**src/rtl/serial_pkg.sv**
```systemverilog
// Shared types for the serial word receiver: FSM state encoding and the
// bit-order selector constants used for the MSB_First parameter.
package serial_pkg;

    typedef enum logic {
        COLLECT = 1'b0,
        PARITY  = 1'b1
    } rx_state_e;

    localparam bit LSB_FIRST = 1'b0;
    localparam bit MSB_FIRST = 1'b1;

endpackage

```
**src/rtl/serial_word_rx_out_stage.sv**
```systemverilog
// Output stage of the serial word receiver: one-word holding register with a
// valid/ready handshake, the parity flag of the held word, and sticky overrun
// detection for completed words that arrive while the slot is still occupied.
module word_out_stage #(
    parameter int W = 8
) (
    input  logic         clk,
    input  logic         rst_n,
    input  logic         cmpl_i,
    input  logic [W-1:0] word_i,
    input  logic         perr_i,
    input  logic         ready_i,
    input  logic         clr_err_i,
    output logic [W-1:0] word_o,
    output logic         valid_o,
    output logic         perr_o,
    output logic         overrun_o
);

    logic [W-1:0] word_q, word_d;
    logic         valid_q, valid_d;
    logic         perr_q, perr_d;
    logic         ovr_q, ovr_d;
    logic         xfer, accept;

    // A completed word may take the slot if it is empty or being drained now;
    // otherwise it is dropped and flagged, and the held word stays intact.
    always_comb begin
        xfer    = valid_q & ready_i;
        accept  = cmpl_i & (~valid_q | xfer);
        word_d  = word_q;
        valid_d = valid_q;
        perr_d  = perr_q;
        ovr_d   = ovr_q;
        if (accept) begin
            word_d  = word_i;
            perr_d  = perr_i;
            valid_d = 1'b1;
        end else if (xfer) begin
            valid_d = 1'b0;
        end
        // Set has priority over the clear request.
        if (cmpl_i && !accept) ovr_d = 1'b1;
        else if (clr_err_i)    ovr_d = 1'b0;
    end

    // Output-stage registers.
    always_ff @(posedge clk or negedge rst_n) begin
        if (!rst_n) begin
            word_q  <= '0;
            valid_q <= 1'b0;
            perr_q  <= 1'b0;
            ovr_q   <= 1'b0;
        end else begin
            word_q  <= word_d;
            valid_q <= valid_d;
            perr_q  <= perr_d;
            ovr_q   <= ovr_d;
        end
    end

    assign word_o    = word_q;
    assign valid_o   = valid_q;
    assign perr_o    = perr_q;
    assign overrun_o = ovr_q;

endmodule

```
**src/rtl/serial_word_rx.sv**
```systemverilog
// Serial-to-parallel receiver: samples one bit per Bit_Valid strobe, assembles
// width bits in the build-selected order and hands finished words to the
// output stage. Define SERIAL_RX_PARITY_EN to add a trailing even-parity bit
// per frame; without it Parity_Err is constant 0.
module serial_word_rx
    import serial_pkg::*;
#(
    parameter int width     = 8,
    parameter bit MSB_First = LSB_FIRST
) (
    input  logic                       clk,
    input  logic                       rst_n,
    input  logic                       Enable,
    input  logic                       Bit_Valid,
    input  logic                       S_DataIn,
    output logic [width-1:0]           Word_Out,
    output logic                       Word_Valid,
    input  logic                       Word_Ready,
    output logic                       Parity_Err,
    output logic                       Overrun,
    input  logic                       Clr_Err,
    output logic [$clog2(width+1)-1:0] Bit_Count
);

    localparam int CW = $clog2(width + 1);
    localparam logic [CW-1:0] LAST = CW'(width - 1);

    rx_state_e        state_q, state_d;
    logic [CW-1:0]    cnt_q, cnt_d;
    logic [width-1:0] asm_q, asm_d, shifted;
    logic             cmpl, cmpl_perr;
    logic [width-1:0] cmpl_word;

    // Assembly register with the new bit inserted in the configured order.
    always_comb begin
        if (MSB_First) shifted = {asm_q[width-2:0], S_DataIn};
        else           shifted = {S_DataIn, asm_q[width-1:1]};
    end

    // Next-state, bit counter and word-completion decode.
    always_comb begin
        state_d   = state_q;
        cnt_d     = cnt_q;
        asm_d     = asm_q;
        cmpl      = 1'b0;
        cmpl_word = shifted;
        cmpl_perr = 1'b0;
        if (!Enable) begin
            state_d = COLLECT;
            cnt_d   = '0;
            asm_d   = '0;
        end else if (Bit_Valid) begin
            case (state_q)
                COLLECT: begin
                    asm_d = shifted;
                    if (cnt_q == LAST) begin
`ifdef SERIAL_RX_PARITY_EN
                        state_d = PARITY;
                        cnt_d   = CW'(width);
`else
                        cnt_d = '0;
                        cmpl  = 1'b1;
`endif
                    end else begin
                        cnt_d = cnt_q + 1'b1;
                    end
                end
`ifdef SERIAL_RX_PARITY_EN
                PARITY: begin
                    // Even parity: data bits plus parity bit must XOR to 0.
                    cmpl      = 1'b1;
                    cmpl_word = asm_q;
                    cmpl_perr = ^{asm_q, S_DataIn};
                    state_d   = COLLECT;
                    cnt_d     = '0;
                end
`endif
                default: state_d = COLLECT;
            endcase
        end
    end

    // Receive-side state registers.
    always_ff @(posedge clk or negedge rst_n) begin
        if (!rst_n) begin
            state_q <= COLLECT;
            cnt_q   <= '0;
            asm_q   <= '0;
        end else begin
            state_q <= state_d;
            cnt_q   <= cnt_d;
            asm_q   <= asm_d;
        end
    end

    assign Bit_Count = cnt_q;

    word_out_stage #(.W(width)) u_out (
        .clk       (clk),
        .rst_n     (rst_n),
        .cmpl_i    (cmpl),
        .word_i    (cmpl_word),
        .perr_i    (cmpl_perr),
        .ready_i   (Word_Ready),
        .clr_err_i (Clr_Err),
        .word_o    (Word_Out),
        .valid_o   (Word_Valid),
        .perr_o    (Parity_Err),
        .overrun_o (Overrun)
    );

endmodule

```
**config.mk**
```make
export PLATFORM = ihp-sg13g2
export DESIGN_NAME = serial_word_rx
export DESIGN_NICKNAME = d
export VERILOG_FILES = /design/src/rtl/serial_pkg.sv /design/src/rtl/serial_word_rx_out_stage.sv /design/src/rtl/serial_word_rx.sv
export SDC_FILE = /design/constraint.sdc
export NUM_CORES = 1
export LEC_CHECK = 0
export BUFFER_PORTS_ARGS = -buffer_cell sg13g2_buf_2
export CORE_AREA = 20 20 83 86
export CTS_CLUSTER_DIAMETER = 50
export DETAILED_ROUTE_END_ITERATION = 8
export DIE_AREA = 0 0 103 106
export GPL_TIMING_DRIVEN = 0
export PLACE_DENSITY_LB_ADDON = 0.25
export SLEW_MARGIN = 0
export SYNTH_ARGS = -nofsm -noshare
export SYNTH_HDL_FRONTEND = slang
export SYNTH_SLANG_ARGS = --single-unit
```
**constraint.sdc**
```tcl
create_clock -name clk -period 3.1 [get_ports clk]
set_input_delay 0.465 -clock clk [delete_from_list [all_inputs] [get_ports clk]]
set_output_delay 0.465 -clock clk [all_outputs]
set_load 0.005 [all_outputs]
```
==> results.toml, run 1 <==
[grt]
metal3_usage_pct = 5.99
grt_pass1_wl_mm = 4.02
antenna_found_initial = 0
grt_start_max_net_pins = 9
grt_pass1_vias = 644
metal4_usage_pct = 0
overflow = 0
grt.busiest_layer = "Metal2"
gr-usage-all-layers_pct = 3.61
use_metal2_pct = 8.87

[layout]
fin_area_um2 = 1880
n_antenna_cell = 0
multi_input_area_um2 = 506
area_growth_pct = 17.9
drive_gt1_share_pct = 24.3
regArea_um2 = 1030
fill_cells = 229
fin_nets = 113

[logic_synthesis]
ys_ff_latch = 21
ys_types = 19
synthTopCellsByArea = "dfrbpq_1 65%, mux2_1 9.1%, nand2b_1 5.1%, nand2_1 4.1%, a21oi_1 4.0%"
ys_warn_count = 1
synth_top_cell_by_area = "dfrbpq_1"
synthesis.area_um2 = 1590
syn_area_per_cell_um2 = 21.8
synth_top_flop_cell = "dfrbpq_1"
syn_inst = 73
synth_top_area_share_pct = 64.6
yosysSeqAreaShare_pct = 64.6
synth_nets = 80

[floorplanning]
io_pins = 22
die_w_um = 103
die_height_um = 106
dieArea_um2 = 10900
core_um2 = 3770
start_util_pct = 42.2
tapCellCount = 0
num_rows = 16

[detailed_routing]
vias_per_cell = 5.61
metal2_length_mm = 1.37
drc_errors = 0
drtIter0Drc = 15
antenna_left = 0
route.vias.total = 600
dr_wl_metal3_mm = 1.18
dr_wl_metal4_um = 18
wl_per_cell_um = 24.0
firstDrtPassIters = 4
wirelength_mm = 2.57

[worst_setup_path]
start_kind = "input pin"
path_cells = "buf_8 > buf_1 > nand4_1 > nor4_2 > mux2_1"
critical_path.top_delay_family = "simple AND/OR/NAND/NOR gates"
crit_slowest_cell = "nor4_2"
worstSetupEndpointType = "flip-flop"
critical-path-max-stage-delay_ns = 0.48
crit_required_ns = 3.19
crit_type = "in2reg"
worstPathMaxFanout = 8
critPathBufInv = 2
worstPathArrival_ns = 1.63
r2r_slack_ns = 1.80

[timing]
finalClockSkew_ns = 0.00684
tns_ns = 0
slew_headroom_pct = 79.4
tightest_slew_ns = 0.516
slew_violations = 0
hold_viol_final = 0
period_minus_slack_ns = 1.54
setup_viol = 0
fmax_ghz = 0.649
grt_setup_unrepaired = "false"
drv_fanout = 0
post-route-period-util_pct = 49.7

[clock_tree]
cts_inserted_buffers = 5
cts_root_buf = "buf_2"
cts_buffer_depth = 2
cts_resized = 0
clkSlewWorstSetupHoldPaths_ns = 0.06
worstSkewPairLatency_ns = 0.20
cts_setup_buffers = 0
hold_buffers = 0
cts_tree = "built"
htree_levels = 2
cts.sinks = 21

[placement]
placed_area_um2 = 1820
io_buffer_count = 19
dp_hpwl_mm = 1.98
place.gp.congestion = 0.513

[power]
cellPowerDensity_nw_per_um2 = 258
max-vdd-ir-drop_mv = 4.63
p_leak_nw = 124

[outcome]
status = "completed"

[hold_path]
min_path_type = "reg2reg"

[job]
cap_violations = 0
==> metrics by stage <==
stage / total power, mW / setup WS, ns / instances / util [%] / hold slack, ns
floorplan: 0.387 / 1.69 / 73 / - / 0.274
global placement: 0.396 / 1.47 / 92 / 46.8 / 0.279
detailed placement: 0.398 / 1.29 / 99 / 48.1 / 0.294
CTS: 0.488 / 1.52 / 107 / 49.8 / 0.311
global route: 0.498 / 1.43 / 107 / 49.8 / 0.332
finish: 0.485 / 1.56 / 107 / 49.8 / 0.308
==> kinds of logic (layout without fill, tap and decap cells) <==
logic type / Yosys count / after routing / synth area share, %
simple gates: 27 / 27 / 15.4
other cells: 1 / 1 / 0.456
flops: 21 / 21 / 64.6
buf+inv: 5 / 39 / 3.19
compound gates: 8 / 8 / 4.56
xor+xnor: 3 / 3 / 2.73
mux: 8 / 8 / 9.11
==> cells in the final DEF (no fill, tap or decap), drive strengths merged <==
| cell | instances |
|---|---|
| buf | 35 |
| tielo | 1 |
| nand2b | 9 |
| inv | 4 |
| a21oi | 7 |
| nand4 | 1 |
| nand3 | 1 |
| mux2 | 8 |
| o21ai | 1 |
| xnor2 | 1 |
| nor2 | 3 |
| and3 | 1 |
| nand2 | 9 |
| xor2 | 2 |
| nor4 | 1 |
| dfrbpq | 21 |
| nor2b | 1 |
| or3 | 1 |
==> final timing paths <==
kind | start | to | cells past startpoint
worst max-delay path | Bit_Valid | u_out.word_o[5] | 5
worst min-delay path | asm_q[1] | asm_q[1] | 2
worst max register to register | Bit_Count[0] | u_out.word_o[5] | 3
worst min register to register | asm_q[1] | asm_q[1] | 2
max in group asynchronous | rst_n | u_out.word_o[3] | 3
min in group asynchronous | rst_n | u_out.valid_o | 2
==> Yosys cell counts (all sizes together) (2+ instances only) <==
library cell,count
nand2,9
mux2,8
xor2,2
dfrbpq,21
nor2,3
a21oi,7
buf,4
nand2b,9
==> worst register-to-register path, delay by kind of cell (launching register included) <==
kind          cells  stage delay [ns]
simple gates      2             0.69
flops             1             0.25
mux               1             0.26
==> flip-flops by register name, summed over array words and instances, names as in the netlist <==
| name | flops |
|---|---|
| asm_q | 7 |
| u_out.word_o | 8 |
| Bit_Count | 4 |
| u_out.valid_o | 1 |
| u_out.overrun_o | 1 |
==> final cells by class <==
cell class,count,area share [%]
inverters,1,0.290
clock buffers,5,2.42
repair buffers,26,11.9
tie cells,1,0.386
flip-flops and latches,21,54.8
plain buffers,4,2.42
multi-input cells,46,27.0
clock inverters,3,0.870
==> report_power, final <==
part	internal, mW	total (mW)	switching [mW]
clock network	0.0351	0.0939	0.0587
registers	0.368	0.371	0.00263
logic	0.0101	0.0205	0.0104
total	0.413	0.485	0.0718
==> per-layer routing <==
| metal | share of wire, % | vias to the layer above |
|---|---|---|
| Metal1 | - | 325 |
| Metal4 | 0.70 | 0 |
| Metal3 | 46 | 4 |
| Metal5 | 0 | - |
| Metal2 | 53 | 271 |
(Power assumes the default switching activity.)
==> run 2, diff against run 1 <==
==> constraint.sdc (replaced) <==
create_clock -name clk -period 1.45 [get_ports clk]
set_input_delay 0.2175 -clock clk [delete_from_list [all_inputs] [get_ports clk]]
set_output_delay 0.2175 -clock clk [all_outputs]
set_load 0.005 [all_outputs]
==> run 2 against run 1 <==
- clock skew fell by 0.0034 ns
- worst setup slack lost 1.2 ns
- largest power group unchanged
- clock power up 110%
- register-to-register slack got worse by 1.4 ns
- clock-buffer cell count is the same
- worst hold slack got worse by 0.13 ns
- sequential share of layout area down 0.68 points
==> results.toml, run 2 (same netlist as run 1, synthesis figures left out) <==
[outcome]
status = "completed"

[power]
p_sw_uw = 150
p_int_uw = 884
p_clk_share_pct = 19.1
power_mw = 1.03
cellPowerDensity_nw_per_um2 = 544
max-vdd-ir-drop_mv = 9.67
power.combinational.fraction_pct = 4.2
p_sw_share_pct = 14.5
p_leak_nw = 124
pwr-share-seq_pct = 76.7

[clock_tree]
cts_inserted_buffers = 5
htree_levels = 2
cts_tree = "built"
cts_root_buf = "buf_2"
cts.sinks = 21
cts_buffer_depth = 2
cts_resized = 0
hold_buffers = 0
worstSkewPairLatency_ns = 0.20
clkSlewWorstSetupHoldPaths_ns = 0.06

[worst_setup_path]
worstPathMaxFanout = 8
critical_path.top_delay_family = "simple AND/OR/NAND/NOR gates"
rr_startpoint = "Bit_Count[0]"
critPathBufInv = 1
worstPathArrival_ns = 1.14
crit_type = "reg2reg"
crit_slowest_cell = "dfrbpq_1"
r2r_slack_ns = 0.39
worstSetupEndpointType = "flip-flop"
critical-path-max-stage-delay_ns = 0.25
crit_required_ns = 1.53
crit_start = "Bit_Count[0]"
path_cells = "nand4_1 > nor4_2 > buf_8 > mux2_1"
start_kind = "flip-flop"

[layout]
n_antenna_cell = 0
largest_register_ffs = 8
fin_util_pct = 50.4
layout_commonest_cell = "buf_2"
layout_common_cells = "24 x buf_2, 21 x dfrbpq_1, 10 x buf_1"
area_growth_pct = 19.4
fin_nets = 114
drive_gt1_share_pct = 25.0
finalNonFillerCells = 108

[floorplanning]
start_util_pct = 42.2
core_um2 = 3770
dieArea_um2 = 10900
num_rows = 16
die_w_um = 103
io_pins = 22
die_height_um = 106
tapCellCount = 0

[timing]
fmax_ghz = 0.944
hold_viol_final = 0
tns_ns = 0
period_minus_slack_ns = 1.06
post-route-period-util_pct = 73.0
grt_setup_unrepaired = "false"
finalClockSkew_ns = 0.00340
setup_viol = 0
slew_violations = 0
slew_headroom_pct = 91.1
drv_fanout = 0
tightest_slew_ns = 0.223

[grt]
grt_pass1_vias = 644
grt_pass1_wl_mm = 4.02
use_metal2_pct = 8.87
overflow = 0
grt_start_max_net_pins = 9
gr-usage-all-layers_pct = 3.61
antenna_found_initial = 0
metal3_usage_pct = 5.99
grt.busiest_layer = "Metal2"
metal4_usage_pct = 0

[detailed_routing]
route.vias.total = 587
firstDrtPassIters = 4
drc_errors = 0
antenna_left = 0
wl_per_cell_um = 23.7
wirelength_mm = 2.56
drtIter0Drc = 7
vias_per_cell = 5.44

[placement]
placed_cells = 99
place.gp.congestion = 0.513
dp_hpwl_mm = 1.98
io_buffer_count = 19

[hold_path]
min_path_type = "in2reg"
min_from = "Enable"

[job]
cap_violations = 0
==> run 2: cell types whose count changed in the layout (fill, tap and decap cells not counted) <==
| cell | delta |
|---|---|
| buf_8 | +1 |
==> run 2: layer usage <==
metal | routed length [um] | vias to the layer above
Metal1 | - | 327
Metal3 | 1160 | 4
Metal5 | 0 | -
Metal2 | 1370 | 256
Metal4 | 25 | 0
==> run 2: area by class of cell <==
type,instances,area [um^2]
fill,228,1870
clock inverter,3,16.3
buffer,4,45.4
clock buffer,5,45.4
sequential,21,1030
tie,1,7.26
multi-input combinational,46,506
inverter,1,5.44
timing repair buffer,27,247
==> run 2: stage by stage <==
step	hold slack [ns]	cell area, um^2	setup slack, ns
finish	0.177	1900	0.391
global route	0.163	1900	0.305
CTS	0.170	1880	0.0857
detailed placement	0.294	1820	-0.110
global placement	0.279	1770	0.0655
floorplan	0.274	1590	0.287
==> run 2: path summary, 6_finish.rpt <==
kind                                   endpoint  cells past startpoint
worst max-delay path            u_out.word_o[3]                      4
worst min register to register         asm_q[1]                      2
min in group asynchronous         u_out.valid_o                      2
worst min-delay path               Bit_Count[3]                      2
worst max register to register  u_out.word_o[3]                      4
max in group asynchronous       u_out.word_o[3]                      3
==> run 2: power by group through the flow <==
| stage | combinational, mW | sequential, mW | clock [mW] |
|---|---|---|---|
| 3_5_place_dp | 0.0441 | 0.807 | 0 |
| 5_1_grt | 0.0483 | 0.791 | 0.225 |
| 2_1_floorplan | 0.0201 | 0.807 | 0 |
| 4_1_cts | 0.0443 | 0.792 | 0.206 |
| 6_report | 0.0437 | 0.793 | 0.197 |
| 3_3_place_gp | 0.0390 | 0.807 | 0 |
==> run 2: repair_timing <==
item	in CTS	in global routing
setup buffers	0	1
endpoints found under the setup margin	0	2
endpoints found under the hold margin	0	0
